===== config.mk =====
export PLATFORM = ihp-sg13g2
export DESIGN_NAME = dec_func_seq
export DESIGN_NICKNAME = d
export VERILOG_FILES = /design/src/rtl/dec_func_seq.sv
export SDC_FILE = /design/constraint.sdc
export NUM_CORES = 1
export LEC_CHECK = 0
export BUFFER_PORTS_ARGS = -buffer_cell sg13g2_buf_2
export CAP_MARGIN = 20
export CORE_MARGIN = 20
export CORE_UTILIZATION = 45
export CTS_BUF_LIST = sg13g2_buf_4 sg13g2_buf_8 sg13g2_buf_16
export CTS_CLUSTER_SIZE = 8
export DETAILED_ROUTE_END_ITERATION = 10
export PLACE_DENSITY = 0.66
export SLEW_MARGIN = 20
export SYNTH_ARGS = -nofsm -noshare
export SYNTH_HDL_FRONTEND = slang
export SYNTH_SLANG_ARGS = --single-unit

===== constraint.sdc =====
create_clock -name clk -period 2 [get_ports clk]
set_input_delay 0.6 -clock clk [delete_from_list [all_inputs] [get_ports clk]]
set_output_delay 0.6 -clock clk [all_outputs]
set_load 0.01 [all_outputs]

===== src/rtl/dec_func_seq.sv =====
`default_nettype none
// ============================================================================
// Module      : dec_func_seq
// Description : Registered N-to-2^N one-hot decoder with N_FUNC programmable
//               sum-of-minterm function outputs and a built-in sweep engine
//               that walks every select code with a programmable dwell.
// Revision    : 1.0 - initial release
// ============================================================================
module dec_func_seq #(
  parameter int N_SEL       = 3,
  parameter int N_FUNC      = 3,
  parameter int SWEEP_DWELL = 4,
  localparam int NLINES     = 1 << N_SEL,
  localparam int IDX_W      = (N_FUNC > 1) ? $clog2(N_FUNC) : 1
) (
  input  logic              clk,
  input  logic              rst,
  input  logic              en_i,
  input  logic              sel_valid_i,
  input  logic [N_SEL-1:0]  sel_i,
  input  logic              cfg_we_i,
  input  logic [IDX_W-1:0]  cfg_idx_i,
  input  logic [NLINES-1:0] cfg_mask_i,
  input  logic              sweep_start_i,
  output logic              busy_o,
  output logic [NLINES-1:0] dec_out_o,
  output logic              dec_valid_o,
  output logic [N_FUNC-1:0] f_out_o,
  output logic              sweep_done_o
);

  localparam int DW_W = (SWEEP_DWELL > 1) ? $clog2(SWEEP_DWELL) : 1;

  typedef enum logic [1:0] {
    ST_IDLE  = 2'd0,
    ST_SWEEP = 2'd1,
    ST_DONE  = 2'd2
  } state_t;

  state_t              state_q;
  logic [NLINES-1:0]   mask_q [N_FUNC];
  logic [N_SEL:0]      code_q;       // one extra bit so the terminal compare cannot wrap
  logic [DW_W-1:0]     dwell_q;
  logic [NLINES-1:0]   dec_out_q;
  logic [N_FUNC-1:0]   f_out_q;
  logic                dec_valid_q;
  logic                busy_q;
  logic                sweep_done_q;

  logic [N_SEL:0]      code_inc_d;
  logic [N_SEL-1:0]    cap_code_d;
  logic [NLINES-1:0]   cap_oh_d;
  logic [N_FUNC-1:0]   cap_f_d;
  logic                dwell_last_d;
  logic                code_last_d;
  logic                cfg_hit_d;

  assign code_inc_d   = code_q + (N_SEL+1)'(1);
  assign dwell_last_d = (dwell_q == DW_W'(SWEEP_DWELL - 1));
  assign code_last_d  = (code_q == (N_SEL+1)'(NLINES - 1));
  assign cfg_hit_d    = cfg_we_i && ({1'b0, cfg_idx_i} < (IDX_W+1)'(N_FUNC));

  // Select the code that would be captured at this edge: sweep start loads
  // code 0, a sweep step loads the next code, otherwise the external select.
  always_comb begin
    cap_code_d = sel_i;
    if (state_q == ST_IDLE && sweep_start_i) begin
      cap_code_d = '0;
    end else if (state_q == ST_SWEEP) begin
      cap_code_d = code_inc_d[N_SEL-1:0];
    end
  end

  assign cap_oh_d = NLINES'(1) << cap_code_d;

  // Each function is the OR of the decoded minterms its mask selects; masks
  // are the pre-edge values so a same-cycle write only affects later captures.
  always_comb begin
    cap_f_d = '0;
    for (int i = 0; i < N_FUNC; i++) begin
      cap_f_d[i] = |(mask_q[i] & cap_oh_d);
    end
  end

  // Mask registers, sweep FSM and all registered outputs.
  always_ff @(posedge clk or posedge rst) begin
    if (rst) begin
      state_q      <= ST_IDLE;
      for (int i = 0; i < N_FUNC; i++) begin
        mask_q[i] <= '0;
      end
      code_q       <= '0;
      dwell_q      <= '0;
      dec_out_q    <= '0;
      f_out_q      <= '0;
      dec_valid_q  <= 1'b0;
      busy_q       <= 1'b0;
      sweep_done_q <= 1'b0;
    end else if (en_i) begin
      if (cfg_hit_d) begin
        mask_q[cfg_idx_i] <= cfg_mask_i;
      end
      case (state_q)
        ST_IDLE: begin
          sweep_done_q <= 1'b0;
          if (sweep_start_i) begin
            state_q     <= ST_SWEEP;
            code_q      <= '0;
            dwell_q     <= '0;
            dec_out_q   <= cap_oh_d;
            f_out_q     <= cap_f_d;
            dec_valid_q <= 1'b1;
            busy_q      <= 1'b1;
          end else if (sel_valid_i) begin
            dec_out_q   <= cap_oh_d;
            f_out_q     <= cap_f_d;
            dec_valid_q <= 1'b1;
          end else begin
            dec_valid_q <= 1'b0;
          end
        end
        ST_SWEEP: begin
          if (dwell_last_d) begin
            dwell_q <= '0;
            if (code_last_d) begin
              // Last dwell of the final code: outputs keep the final code.
              state_q      <= ST_DONE;
              dec_valid_q  <= 1'b0;
              sweep_done_q <= 1'b1;
            end else begin
              code_q      <= code_inc_d;
              dec_out_q   <= cap_oh_d;
              f_out_q     <= cap_f_d;
              dec_valid_q <= 1'b1;
            end
          end else begin
            dwell_q <= dwell_q + DW_W'(1);
          end
        end
        ST_DONE: begin
          state_q      <= ST_IDLE;
          sweep_done_q <= 1'b0;
          busy_q       <= 1'b0;
          dec_valid_q  <= 1'b0;
        end
        default: begin
          state_q      <= ST_IDLE;
          busy_q       <= 1'b0;
          sweep_done_q <= 1'b0;
          dec_valid_q  <= 1'b0;
        end
      endcase
    end
  end

  assign busy_o       = busy_q;
  assign dec_out_o    = dec_out_q;
  assign dec_valid_o  = dec_valid_q;
  assign f_out_o      = f_out_q;
  assign sweep_done_o = sweep_done_q;

endmodule
`default_nettype wire


===== ihp-sg13g2_excerpts/config.mk =====
# Some lines of ihp-sg13g2/config.mk
# The design's config.mk overrides what is set with ?=.
export DONT_USE_CELLS += \
sg13g2_lgcp_1 \
sg13g2_sighold \
sg13g2_slgcp_1 \
sg13g2_dfrbp_2
export MIN_ROUTING_LAYER    ?= Metal2
export MAX_ROUTING_LAYER    ?= Metal5

===== ihp-sg13g2_excerpts/tech.lef =====
# Some lines of ihp-sg13g2/lef/sg13g2_tech.lef
LAYER Metal1
  TYPE ROUTING ;
  DIRECTION HORIZONTAL ;
  PITCH 0.42 ;
  WIDTH 0.16 ;
END Metal1
LAYER Metal2
  TYPE ROUTING ;
  DIRECTION VERTICAL ;
  PITCH 0.48 ;
  WIDTH 0.20 ;
END Metal2
LAYER Metal3
  TYPE ROUTING ;
  DIRECTION HORIZONTAL ;
  PITCH 0.42 ;
  WIDTH 0.20 ;
END Metal3
LAYER Metal4
  TYPE ROUTING ;
  DIRECTION VERTICAL ;
  PITCH 0.48 ;
  WIDTH 0.20 ;
END Metal4
LAYER Metal5
  TYPE ROUTING ;
  DIRECTION HORIZONTAL ;
  PITCH 0.42 ;
  WIDTH 0.20 ;
END Metal5
# Some lines of ihp-sg13g2/lef/sg13g2_stdcell.lef
SITE CoreSite
  CLASS CORE ;
  SIZE 0.48 BY 3.78 ;
END CoreSite

===== ihp-sg13g2_excerpts/setRC.tcl =====
# Some lines of ihp-sg13g2/setRC.tcl
# Resistance in kohm and capacitance in pF, per um of wire. Final timing uses extracted values instead.
set_layer_rc -layer Metal2 -resistance 2.53519E-03 -capacitance 1.69121E-04
set_layer_rc -layer Metal3 -resistance 1.54329E-03 -capacitance 1.82832E-04
set_layer_rc -layer Metal4 -resistance 6.31424E-04 -capacitance 1.66454E-04
set_layer_rc -layer Metal5 -resistance 6.84051E-04 -capacitance 8.57431E-05
set_wire_rc -signal -resistance 2.07259E-03 -capacitance 1.73072E-04
set_wire_rc -clock -resistance 2.48603E-03 -capacitance 1.44812E-04

===== ihp-sg13g2_excerpts/cells.lib =====
/* Parts of the Liberty data used for synthesis and timing (excerpt, values as in the source). It
   holds, for a selection of cell families, the type with the most total area after synthesis of run
   1. Some cells of the worst setup path after synthesis of run 1 are included. Delay tables are
   given for some arcs of that path, cut to the rows and columns near its slews and loads. Of an
   arc's conditions, only those that set its delay on the path are kept. Other cells, attributes and
   tables are omitted. */
/* ihp-sg13g2/lib/sg13g2_stdcell_typ_1p20V_25C.lib */
library (sg13g2_stdcell_typ_1p20V_25C) {
  delay_model : table_lookup;
  capacitive_load_unit (1,pf);
  leakage_power_unit : "1pW";
  time_unit : "1ns";
  voltage_unit : "1V";
  nom_temperature : 25;
  nom_voltage : 1.2;
  operating_conditions (sg13g2_stdcell_typ_1p20V_25C) {
    process : 1;
    temperature : 25;
    voltage : 1.2;
  }
  lu_table_template (TIMING_DELAY_7x7ds1) {
    variable_1 : input_net_transition;
    variable_2 : total_output_net_capacitance;
  }
  cell (sg13g2_a21oi_1) {
    area : 9.072;
    pin (Y) {
      direction : "output";
      function : "!((A1*A2)+B1)";
      max_capacitance : 0.3;
      timing () {
        related_pin : "A2";
        timing_sense : negative_unate;
        timing_type : combinational;
        cell_fall (TIMING_DELAY_7x7ds1) {
          index_1 ("0.0966, 0.174, 0.3294");
          index_2 ("0.001, 0.0234, 0.039");
          values ( \
            "0.0725252, 0.175583, 0.240124", \
            "0.0914559, 0.207923, 0.275062", \
            "0.117786, 0.261257, 0.336195" \
          );
        }
      }
    }
    pin (A1) {
      direction : "input";
      capacitance : 0.00301392;
    }
    pin (A2) {
      direction : "input";
      capacitance : 0.00304949;
    }
    pin (B1) {
      direction : "input";
      capacitance : 0.00287829;
    }
  }
  cell (sg13g2_a221oi_1) {
    area : 14.5152;
    pin (Y) {
      direction : "output";
      function : "!((A1*A2)+(B1*B2)+C1)";
      max_capacitance : 0.3;
      timing () {
        related_pin : "A2";
        timing_sense : negative_unate;
        timing_type : combinational;
        when : "(A1 * B1 * !B2 * !C1)";
        cell_rise (TIMING_DELAY_7x7ds1) {
          index_1 ("0.0186, 0.0966");
          index_2 ("0.001, 0.0234");
          values ( \
            "0.118621, 0.318279", \
            "0.148888, 0.349803" \
          );
        }
      }
    }
    pin (A1) {
      direction : "input";
      capacitance : 0.00296655;
    }
    pin (A2) {
      direction : "input";
      capacitance : 0.00300247;
    }
    pin (B1) {
      direction : "input";
      capacitance : 0.00292453;
    }
    pin (B2) {
      direction : "input";
      capacitance : 0.00302059;
    }
    pin (C1) {
      direction : "input";
      capacitance : 0.0028559;
    }
  }
  cell (sg13g2_dfrbpq_1) {
    area : 48.9888;
    cell_leakage_power : 510.516;
    pin (Q) {
      direction : "output";
      function : "IQ";
      max_capacitance : 0.3;
    }
    pin (CLK) {
      direction : "input";
      capacitance : 0.00276968;
    }
    pin (D) {
      direction : "input";
      capacitance : 0.00141962;
    }
    pin (RESET_B) {
      direction : "input";
      capacitance : 0.00508666;
    }
    ff (IQ,IQN) {
      clear : "RESET_B'";
      clocked_on : "CLK";
      next_state : "D";
    }
  }
  cell (sg13g2_mux2_1) {
    area : 18.144;
    cell_leakage_power : 246.339;
    pin (X) {
      direction : "output";
      function : "(!S*A0)+(S*A1)";
      max_capacitance : 0.3;
      timing () {
        related_pin : "S";
        timing_sense : negative_unate;
        timing_type : combinational;
        when : "(A0 * !A1)";
        cell_fall (TIMING_DELAY_7x7ds1) {
          index_1 ("0.0966, 0.174, 0.3294");
          index_2 ("0.001, 0.0234, 0.039");
          values ( \
            "0.171992, 0.237997, 0.274246", \
            "0.193266, 0.259153, 0.295551", \
            "0.223782, 0.289763, 0.326061" \
          );
        }
      }
    }
    pin (A0) {
      direction : "input";
      capacitance : 0.00278055;
    }
    pin (A1) {
      direction : "input";
      capacitance : 0.00288461;
    }
    pin (S) {
      direction : "input";
      capacitance : 0.00505031;
    }
  }
  cell (sg13g2_nand2b_1) {
    area : 9.072;
    pin (Y) {
      direction : "output";
      function : "!(!A_N*B)";
      max_capacitance : 0.3;
      timing () {
        related_pin : "B";
        timing_sense : negative_unate;
        timing_type : combinational;
        cell_fall (TIMING_DELAY_7x7ds1) {
          index_1 ("0.0186, 0.0966");
          index_2 ("0.001, 0.0234, 0.039");
          values ( \
            "0.0378554, 0.132506, 0.196462", \
            "0.0611691, 0.167966, 0.232847" \
          );
        }
      }
    }
    pin (A_N) {
      direction : "input";
      capacitance : 0.00224218;
    }
    pin (B) {
      direction : "input";
      capacitance : 0.00302537;
    }
  }
  cell (sg13g2_o21ai_1) {
    area : 9.072;
    cell_leakage_power : 126.64;
    pin (Y) {
      direction : "output";
      function : "!((A1+A2)*B1)";
      max_capacitance : 0.3;
      timing () {
        related_pin : "A2";
        timing_sense : negative_unate;
        timing_type : combinational;
        cell_rise (TIMING_DELAY_7x7ds1) {
          index_1 ("0.0966, 0.174, 0.3294");
          index_2 ("0.001, 0.0234");
          values ( \
            "0.0878974, 0.251992", \
            "0.108542, 0.286795", \
            "0.138326, 0.351492" \
          );
        }
      }
    }
    pin (A1) {
      direction : "input";
      capacitance : 0.00337155;
    }
    pin (A2) {
      direction : "input";
      capacitance : 0.0033406;
    }
    pin (B1) {
      direction : "input";
      capacitance : 0.00320963;
    }
  }
}

-- Cells and area after synthesis of run 1, for the excerpt's cell types
- cells by type (cell ; number ; total area (µm²)):
    dfrbpq_1 ; 46 ; 2253.5
    mux2_1 ; 36 ; 653.2
    o21ai_1 ; 17 ; 154.2
    a21oi_1 ; 8 ; 72.6
    a221oi_1 ; 5 ; 72.6
    nand2b_1 ; 8 ; 72.6
    other types (24) ; 90 ; 867.0
    total ; 210 ; 4145.6

-- Worst setup path after synthesis of run 1, arc by arc
Ideal clock, no wire load.
- kind: input-to-reg
- arrival at the input port: 0.6000 ns
- arc by arc (cell ; pins ; transitions ; input transition (ns) ; fanout ; output load (pF) ; cell delay (ns) ; output arrival (ns)):
    nand2b_1 ; B -> Y ; rise -> fall ; 0.0000 ; 5 ; 0.0152 ; 0.0906 ; 0.6906
    o21ai_1 ; A2 -> Y ; fall -> rise ; 0.0997 ; 5 ; 0.0219 ; 0.2421 ; 0.9327
    mux2_1 ; S -> X ; rise -> fall ; 0.2489 ; 1 ; 0.0030 ; 0.2137 ; 1.1464
    a221oi_1 ; A2 -> Y ; fall -> rise ; 0.0353 ; 1 ; 0.0031 ; 0.1438 ; 1.2902
    a21oi_1 ; A2 -> Y ; rise -> fall ; 0.1088 ; 1 ; 0.0014 ; 0.0775 ; 1.3678
- arrival time: 1.3678 ns
- data required time: 1.8751 ns
- slack: 0.5074 ns

==> results.cfg, run 1 <==
[logic_synthesis]
synth_commonest_cells = sg13g2_dfrbpq_1, sg13g2_mux2_1, sg13g2_o21ai_1
synthesis.area_um2 = 4146
synth.yosys.warnings = 1
syn_avg_cell_area_um2 = 19.74
synthDominantAreaCellType = sg13g2_dfrbpq_1
muxShareOfSynthArea = 0.1576
post_synth_inst_count = 210
synth_compound_area_frac = 0.1085
post_synth_xor_area_fraction = 0.003501
synth_most_common_cell = sg13g2_dfrbpq_1
synth-simple-area-share = 0.1392
synth_seq_area_share = 0.5436
synth_seq_cells = 46
synth_comb_area_leader = multiplexers
ys_types = 30
yosys-top-cells-area = sg13g2_dfrbpq_1, sg13g2_mux2_1, sg13g2_o21ai_1
yosys.area.top_type_share = 0.5436
synth_nets = 229
synth_ff_type = sg13g2_dfrbpq_1

[floorplanning]
dieArea_um2 = 18490
ios = 33
starting_utilization_of_the_core_area = 0.4784
die_h_um = 136.0
std_cell_rows = 24
placeableCoreArea_um2 = 8666
die-width_um = 136.0
tapcell.inserted = 0

[critical_path]
crit-reg2reg-capture = f_out_o[0]
setup.worst_path.end_class = flip-flop
timing.critical_path.fanout_max = 8
reg2reg_from = code_q[1]
cp-endpoint = f_out_o[0]
timing.critical_path.from_type = flip-flop
critPathKind = reg -> reg
worstPathArrival_ps = 1630
timing.critical_path.from = code_q[1]
critical_path_required_ps = 2110
reg2regPathDepth = 7
ff2ff_setup_slack_ps = 480

[global_route]
final_global_route_overflow_total = 0
antenna_found_initial = 0
vias_in_the_first_global_route = 1803
grt_pass1_wl_um = 10860
grt_use_total = 0.05447
largest_net_degree_at_the_start_of_global_routing = 9

[layout]
total_number_of_nets_in_the_final_design = 280
share_of_cells_above_drive_strength_1 = 0.1954
fin_cells = 261
fill_cells = 496
antenna_cells = 0
final_core_utilization = 0.5270
area_overhead_vs_synth_pct = 10.15

[clock_network]
postCtsHoldBufs = 0
ctsLongestPathBuffers = 2
cts.root.buffer_cell = sg13g2_buf_4
worst_setup_hold_path_clk_slew_ps = 40
post_cts.repair.setup_buffers = 0
tritoncts_clock_tree = built
clock_tree.htree_level_count = 3
clock_sink_count = 46
tritoncts.num_buffers = 9
cts.repair.resized = 0
insertion_delay_of_the_later_clocked_pin_in_the_worst_skew_pair_ps = 230

[route]
drt_wl_total_um = 6795
metal2_layer_wirelength_in_the_final_routing_um = 3553
drt_iter0_drc = 49
antenna_violating_nets_post_route = 0
routed_via_density = 6.330
top_layer = Metal4
drt-wirelength-per-cell_um = 26.03
drt_pre_antenna_iters = 4
wl_metal3_um = 3176
drt_drc_violations_left = 0
route.metal4.wl_um = 65
route.vias.total = 1652

[placed_design]
finalWeightedCongestion = 0.4841
dp.cells = 250
detailed_place_hpwl_um = 5385
port-buffer-count = 32

[pwr]
power.static_leakage_nw = 277.7
vdd_ir_drop_max_uv = 4004
p_clk_frac = 0.128
share_comb_of_total_power = 0.274
power_report.internal_total_mw = 2.132
switching_share = 0.2458
total_switching_power_mw = 0.6948
powerDensity_nw_per_um2 = 619.1
p_seq_frac = 0.599

[sta]
post-route-min-period_ps = 1518
finalCritPeriodShare = 0.7588
final_hold_slack_ps = 287.1
rsz0062_at_grt = no
finalMaxSlewViolations = 0
number_of_max_fanout_violations_in_the_final_report = 0
worstMarginPinSlew_ps = 452.3
maxClockFrequency_ghz = 0.6589
totalNegativeSetupSlack_ps = 0
hold_viol_final = 0
worst_slew_margin_rel = 0.8196
clock-skew-final_ps = 3.296
finalSetupViolCount = 0

[flow_run]
drv.max_cap_violation_count = 0

[worst_hold_path]
hold_path.startpoint = busy_o
hp-class = reg -> reg

[status]
run_status = finished clean
## cell families after synthesis
logic type	after synthesis
flops	46
compound gates	43
buf+inv	21
mux	36
simple gates	63
xor+xnor	1
## state kept, by name (all words and copies together) (netlist names)
| name | count |
|---|---|
| dec_valid_o | 1 |
| state_q | 2 |
| busy_o | 1 |
| dwell_q | 2 |
| sweep_done_o | 1 |
| dec_out_o | 8 |
| mask_q | 24 |
| f_out_o | 3 |
| code_q | 4 |
## final cells by class
cell class	instances	area (um2)	share of cell area
inverter	14	76.20	0.01669
timing repair buffer	47	401.0	0.08780
multi-input combinational	143	1695	0.3711
clock inverter	2	10.89	0.002384
clock buffer	9	130.6	0.02861
sequential	46	2253	0.4934
## routing by layer
metal | GRT usage | up-vias
Metal1 | - | 879
Metal2 | 0.1302 | 761
Metal3 | 0.09191 | 12
Metal4 | 0 | 0
Metal5 | 0 | -
## power groups by stage
stage	Clock, mW	Combinational, mW	Sequential, mW
2_1_floorplan	0	0.606	1.70
3_3_place_gp	0	0.778	1.71
3_5_place_dp	0	0.781	1.71
4_1_cts	0.371	0.785	1.70
5_1_grt	0.402	0.864	1.72
6_report	0.361	0.774	1.69
## how the worst min path moves through the flow
| stage | to | slack, ps | cells after the start |
|---|---|---|---|
| after CTS | busy_o | 290 | 2 |
| after global placement | busy_o | 270 | 2 |
| after global routing | busy_o | 300 | 2 |
| after floorplan | code_q[3] | 270 | 1 |
| final | busy_o | 290 | 2 |
| after detailed placement | sweep_done_o | 280 | 2 |
## placed cells by master (no fill, tap or decap), types with 7 or more instances in the layout
master,instances
sg13g2_dfrbpq_1,46
sg13g2_mux2_1,36
sg13g2_buf_2,33
sg13g2_o21ai_1,17
sg13g2_inv_1,16
sg13g2_nand2_1,15
sg13g2_buf_1,14
sg13g2_nor2_1,11
sg13g2_buf_4,9
sg13g2_nand2b_1,8
sg13g2_a21oi_1,8
sg13g2_a22oi_1,8
sg13g2_nand3_1,7
## critical path: stages, from the launching register on
cell and delay [ps]:
sg13g2_dfrbpq_1 270, sg13g2_nand3_1 220, sg13g2_a21o_1 180, sg13g2_and2_2 100
sg13g2_o21ai_1 150, sg13g2_mux2_1 240, sg13g2_a221oi_1 160, sg13g2_a21oi_1 90
## stage by stage
stage / cell area (um2) / total power [mW] / setup slack (ps)
floorplan: 4146 / 2.307 / 388.8
global placement: 4425 / 2.486 / 299.6
detailed placement: 4425 / 2.491 / 265.9
CTS: 4567 / 2.851 / 465.7
global route: 4567 / 2.981 / 335.5
finish: 4567 / 2.827 / 482.3
Note: power is estimated with default switching activity, not from simulation.
==> run 2: changes to the inputs <==
==> constraint.sdc (replaced) <==
create_clock -name clk -period 1.6 [get_ports clk]
set_input_delay 0.48 -clock clk [delete_from_list [all_inputs] [get_ports clk]]
set_output_delay 0.48 -clock clk [all_outputs]
set_load 0.01 [all_outputs]
==> run 2 against run 1 <==
  * Core utilization is 0.61 points higher
  * Hold slack improved by 1.4 ps
  * Setup slack got worse by 350 ps
  * Die area is the same
  * Clock power increased by 25%
  * Count of clock-buffer cells in the layout stayed put
  * Critical endpoint unchanged
  * Via count increased by 0.42%
  * Sequential cell count unchanged
  * Largest power group unchanged
  * Register-to-register slack got worse by 350 ps
  * Cell count rose by 2.3%
  * Clock skew rose by 2.8 ps
==> results.cfg, run 2 (synthesis gave the netlist of run 1 again) <==
[pwr]
share_comb_of_total_power = 0.278
power.static_leakage_nw = 276.0
vdd_ir_drop_max_uv = 5590
powerDensity_nw_per_um2 = 767.3
finalPower_mw = 3.545
switching_share = 0.2459
p_seq_frac = 0.595
total_switching_power_mw = 0.8717
power_report.internal_total_mw = 2.673
p_clk_frac = 0.127

[critical_path]
timing.critical_path.fanout_max = 8
reg2regPathDepth = 7
critical_path_required_ps = 1710
timing.critical_path.from_type = flip-flop
crit-reg2reg-capture = f_out_o[0]
setup.worst_path.end_class = flip-flop
worstPathArrival_ps = 1580
ff2ff_setup_slack_ps = 130
timing.critical_path.from = code_q[1]
cp-endpoint = f_out_o[0]
reg2reg_from = code_q[1]
critPathKind = reg -> reg

[clock_network]
cts.repair.resized = 0
worst_setup_hold_path_clk_slew_ps = 50
post_cts.repair.setup_buffers = 0
cts.root.buffer_cell = sg13g2_buf_4
clock_sink_count = 46
postCtsHoldBufs = 0
tritoncts.num_buffers = 9
insertion_delay_of_the_later_clocked_pin_in_the_worst_skew_pair_ps = 230
tritoncts_clock_tree = built
clock_tree.htree_level_count = 3
ctsLongestPathBuffers = 2

[route]
route.metal4.wl_um = 104
drt_drc_violations_left = 0
drt_wl_total_um = 6966
drt_pre_antenna_iters = 4
drt_iter0_drc = 69
route.vias.total = 1659
drt-wirelength-per-cell_um = 26.09
metal2_layer_wirelength_in_the_final_routing_um = 3671
wl_metal3_um = 3191
antenna_violating_nets_post_route = 0
routed_via_density = 6.213

[sta]
worstMarginPinSlew_ps = 315.9
finalMaxSlewViolations = 0
fin_ws_ps = 127.5
number_of_max_fanout_violations_in_the_final_report = 0
hold_viol_final = 0
clock-skew-final_ps = 6.130
worst_slew_margin_rel = 0.8740
rsz0062_at_grt = no
finalSetupViolCount = 0
finalCritPeriodShare = 0.9203
maxClockFrequency_ghz = 0.6791
final_hold_slack_ps = 288.5
totalNegativeSetupSlack_ps = 0
post-route-min-period_ps = 1473

[worst_hold_path]
hold_depth = 2
hp-class = reg -> reg

[placed_design]
finalWeightedCongestion = 0.4839
dp.cells = 256
detailed_place_hpwl_um = 5413
place_worst_setup_slack_ps = 73.89
port-buffer-count = 32

[layout]
antenna_cells = 0
final_cell_mix = sg13g2_dfrbpq_1, sg13g2_buf_2, sg13g2_mux2_1, sg13g2_o21ai_1, sg13g2_inv_1
layout_commonest_cell = sg13g2_dfrbpq_1
largest_reg_flops = 24
multi_input_comb_area_um2 = 1695
share_of_cells_above_drive_strength_1 = 0.2097
total_number_of_nets_in_the_final_design = 286
area_overhead_vs_synth_pct = 11.42
ff_latch_area_um2 = 2253
fill_cells = 490
fin_cells = 267
largest_register = mask_q

[status]
run_status = finished clean

[global_route]
grt_use_metal4 = 0
grt.metal2_usage = 0.1372
grt.metal3_usage = 0.09191
final_global_route_overflow_total = 0
grt_pass1_wl_um = 11040
antenna_found_initial = 0
largest_net_degree_at_the_start_of_global_routing = 9
vias_in_the_first_global_route = 1807
busiest_layer = Metal2
grt_use_total = 0.05598

[floorplanning]
ios = 33
die_h_um = 136.0
tapcell.inserted = 0
std_cell_rows = 24
die-width_um = 136.0
starting_utilization_of_the_core_area = 0.4784
dieArea_um2 = 18490
placeableCoreArea_um2 = 8666

[flow_run]
drv.max_cap_violation_count = 0
-- run 2: changes by cell type in the layout (fill, tap and decap cells not counted), sizes merged --
cell and change:
buf +6
-- run 2: worst min-delay path by stage --
stage                   end  slack [ps]          from
2_1_floorplan     code_q[3]         270     code_q[3]
3_3_place_gp         busy_o         270        busy_o
3_5_place_dp         busy_o         280        busy_o
4_1_cts              busy_o         290        busy_o
5_1_grt        sweep_done_o         310  sweep_done_o
6_report             busy_o         290        busy_o
-- run 2: per-stage QoR --
step           cell area, um2    util
2_1_floorplan            4146       -
4_1_cts                  4619  0.5331
5_1_grt                  4619  0.5331
3_3_place_gp             4478  0.5168
3_5_place_dp             4478  0.5168
6_report                 4619  0.5331
-- run 2: power groups by stage --
stage | combinational, mW | clock, mW | sequential (mW)
6_report | 0.985 | 0.450 | 2.11
5_1_grt | 1.10 | 0.505 | 2.14
4_1_cts | 1.00 | 0.464 | 2.11
3_5_place_dp | 0.993 | 0 | 2.13
3_3_place_gp | 0.984 | 0 | 2.13
2_1_floorplan | 0.758 | 0 | 2.13
-- run 2: per-layer routing --
metal,share of wire,vias to the layer above
Metal1,-,890
Metal4,0.015,0
Metal3,0.46,16
Metal2,0.53,753
Metal5,0,-
-- run 2: worst max-delay path, stage by stage, from the launching register on --
cell and delay [ps]:
sg13g2_dfrbpq_1 270, sg13g2_nand3_1 210, sg13g2_a21o_1 170, sg13g2_and2_2 100, sg13g2_o21ai_1 140, sg13g2_mux2_1 230
sg13g2_a221oi_1 150, sg13g2_a21oi_1 90
-- run 2: area by class of cell --
class,instances,area share
clock buffers,9,0.02828
clock inverters,2,0.002357
inverters,14,0.01650
multi-input cells,143,0.3669
flip-flops and latches,46,0.4878
repair buffers,53,0.09819
==> run 3: changes to the inputs <==
--- a/config.mk
+++ b/config.mk
@@ -10,9 +10,10 @@
 export CORE_MARGIN = 20
 export CORE_UTILIZATION = 45
 export CTS_BUF_LIST = sg13g2_buf_4 sg13g2_buf_8 sg13g2_buf_16
-export CTS_CLUSTER_SIZE = 8
+export CTS_CLUSTER_SIZE = 5
 export DETAILED_ROUTE_END_ITERATION = 10
 export PLACE_DENSITY = 0.66
+export REMOVE_ABC_BUFFERS = 1
 export SLEW_MARGIN = 20
 export SYNTH_ARGS = -nofsm -noshare
 export SYNTH_HDL_FRONTEND = slang
==> run 3 against run 2 <==
  * Total power increased by 0.15%
  * Register-to-register slack about the same
  * Critical path depth unchanged
  * First-iteration DRC count decreased by 22%
  * Cell count unchanged
  * Critical endpoint unchanged
==> results.cfg, run 3 (synthesis gave the netlist of run 1 again) <==
[clock_network]
cts.root.buffer_cell = sg13g2_buf_4
tritoncts_clock_tree = built
clock_sink_count = 46
tritoncts.num_buffers = 9
cts.repair.resized = 0
ctsLongestPathBuffers = 2
worst_setup_hold_path_clk_slew_ps = 50
insertion_delay_of_the_later_clocked_pin_in_the_worst_skew_pair_ps = 230
postCtsHoldBufs = 0
clock_tree.htree_level_count = 3

[route]
drt_pre_antenna_iters = 4
drt_wl_total_um = 6935
route.vias.total = 1641
drt_drc_violations_left = 0
drt_iter0_drc = 54
drt-wirelength-per-cell_um = 25.97
routed_via_density = 6.146
route.metal4.wl_um = 103
antenna_violating_nets_post_route = 0
wl_metal3_um = 3370
metal2_layer_wirelength_in_the_final_routing_um = 3461

[sta]
clock-skew-final_ps = 4.489
maxClockFrequency_ghz = 0.6814
post-route-min-period_ps = 1468
finalMaxSlewViolations = 0
number_of_max_fanout_violations_in_the_final_report = 0
rsz0062_at_grt = no
finalSetupViolCount = 0
hold_viol_final = 0
worstMarginPinSlew_ps = 355.0
finalCritPeriodShare = 0.9173
worst_slew_margin_rel = 0.8584

[layout]
antenna_cells = 0
area_overhead_vs_synth_pct = 11.42
final_core_utilization = 0.5331
largest_register = mask_q
largest_reg_flops = 24
share_of_cells_above_drive_strength_1 = 0.2097
layout_commonest_cell = sg13g2_dfrbpq_1
total_number_of_nets_in_the_final_design = 286
post-route-cell-area_um2 = 4619
final_cell_mix = sg13g2_dfrbpq_1, sg13g2_buf_2, sg13g2_mux2_1, sg13g2_o21ai_1, sg13g2_inv_1
fill_cells = 491

[global_route]
vias_in_the_first_global_route = 1783
final_global_route_overflow_total = 0
largest_net_degree_at_the_start_of_global_routing = 9
grt_pass1_wl_um = 10910
antenna_found_initial = 0
grt_use_total = 0.05491

[critical_path]
reg2reg_from = state_q[1]
timing.critical_path.fanout_max = 8
ff2ff_setup_slack_ps = 130
reg2regPathDepth = 7
setup.worst_path.end_class = flip-flop
critical_path_required_ps = 1710
critPathKind = reg -> reg
crit-reg2reg-capture = f_out_o[0]
timing.critical_path.from_type = flip-flop
worstPathArrival_ps = 1580

[floorplanning]
tapcell.inserted = 0
die_h_um = 136.0
ios = 33
placeableCoreArea_um2 = 8666
dieArea_um2 = 18490
starting_utilization_of_the_core_area = 0.4784
die-width_um = 136.0
std_cell_rows = 24

[pwr]
powerDensity_nw_per_um2 = 768.5
vdd_ir_drop_max_uv = 7464
power.static_leakage_nw = 275.6

[placed_design]
port-buffer-count = 32
dpl-instance-area_um2 = 4471
finalWeightedCongestion = 0.4934
detailed_place_hpwl_um = 5508

[worst_hold_path]
hold_path.startpoint = busy_o
min_delay_worst_endpoint = busy_o
hp-class = reg -> reg
hold_depth = 2

[flow_run]
drv.max_cap_violation_count = 0

[status]
run_status = finished clean
==> run 3: cell counts in the layout (fill, tap and decap cells not counted) <==
No cell type changed its count.
==> run 3: report_power, final <==
part / internal, mW / switching [mW]
Combinational: 0.481 / 0.499
Clock: 0.210 / 0.240
Sequential: 1.98 / 0.140
Total: 2.67 / 0.879
==> run 3: repair_timing <==
action,in CTS,in global routing
setup endpoints to repair,0,3
setup buffers,0,1
hold endpoints to repair,0,0
==> run 3: critical path, cell delays in order, from the launching register on <==
cell and delay (ps):
sg13g2_dfrbpq_1 260, sg13g2_nand2b_2 200, sg13g2_a21o_1 150, sg13g2_and2_2 100, sg13g2_o21ai_1 150, sg13g2_mux2_1 240, sg13g2_a221oi_1 160, sg13g2_a21oi_1 90
==> run 3: worst max-delay path by stage <==
stage | from | end | slack, ps | cells past startpoint
5_1_grt | state_q[1] | f_out_o[0] | 30 | 7
3_5_place_dp | sel_i[2] | f_out_o[0] | 50 | 7
4_1_cts | code_q[1] | f_out_o[0] | 60 | 7
6_report | state_q[1] | f_out_o[0] | 130 | 7
3_3_place_gp | sel_i[2] | f_out_o[0] | 110 | 7
2_1_floorplan | sweep_start_i | f_out_o[1] | -110 | 5
==> run 3: stage by stage <==
step           power (mW)  cells  hold WS (ps)  setup TNS (ps)  worst slack (ps)
2_1_floorplan       2.794    203         266.9          -568.7            -115.0
3_3_place_gp        3.119    255         271.9               0             111.5
3_5_place_dp        3.134    255         275.5               0             50.69
4_1_cts             3.581    266         293.0               0             60.06
5_1_grt             3.741    267         304.3               0             28.68
6_report            3.550    267         290.8               0             132.4
==> run 3: area by class of cell <==
type                       count  area (um2)  area share
clock buffer                   9       130.6     0.02828
inverter                      14       76.20     0.01650
clock inverter                 2       10.89    0.002357
timing repair buffer          53       453.6     0.09819
sequential                    46        2253      0.4878
multi-input combinational    143        1695      0.3669
==> run 3: metal layers <==
| metal | part of all wire | global-route usage |
|---|---|---|
| Metal5 | 0 | 0 |
| Metal4 | 0.015 | 0 |
| Metal3 | 0.49 | 0.09485 |
| Metal2 | 0.50 | 0.1284 |
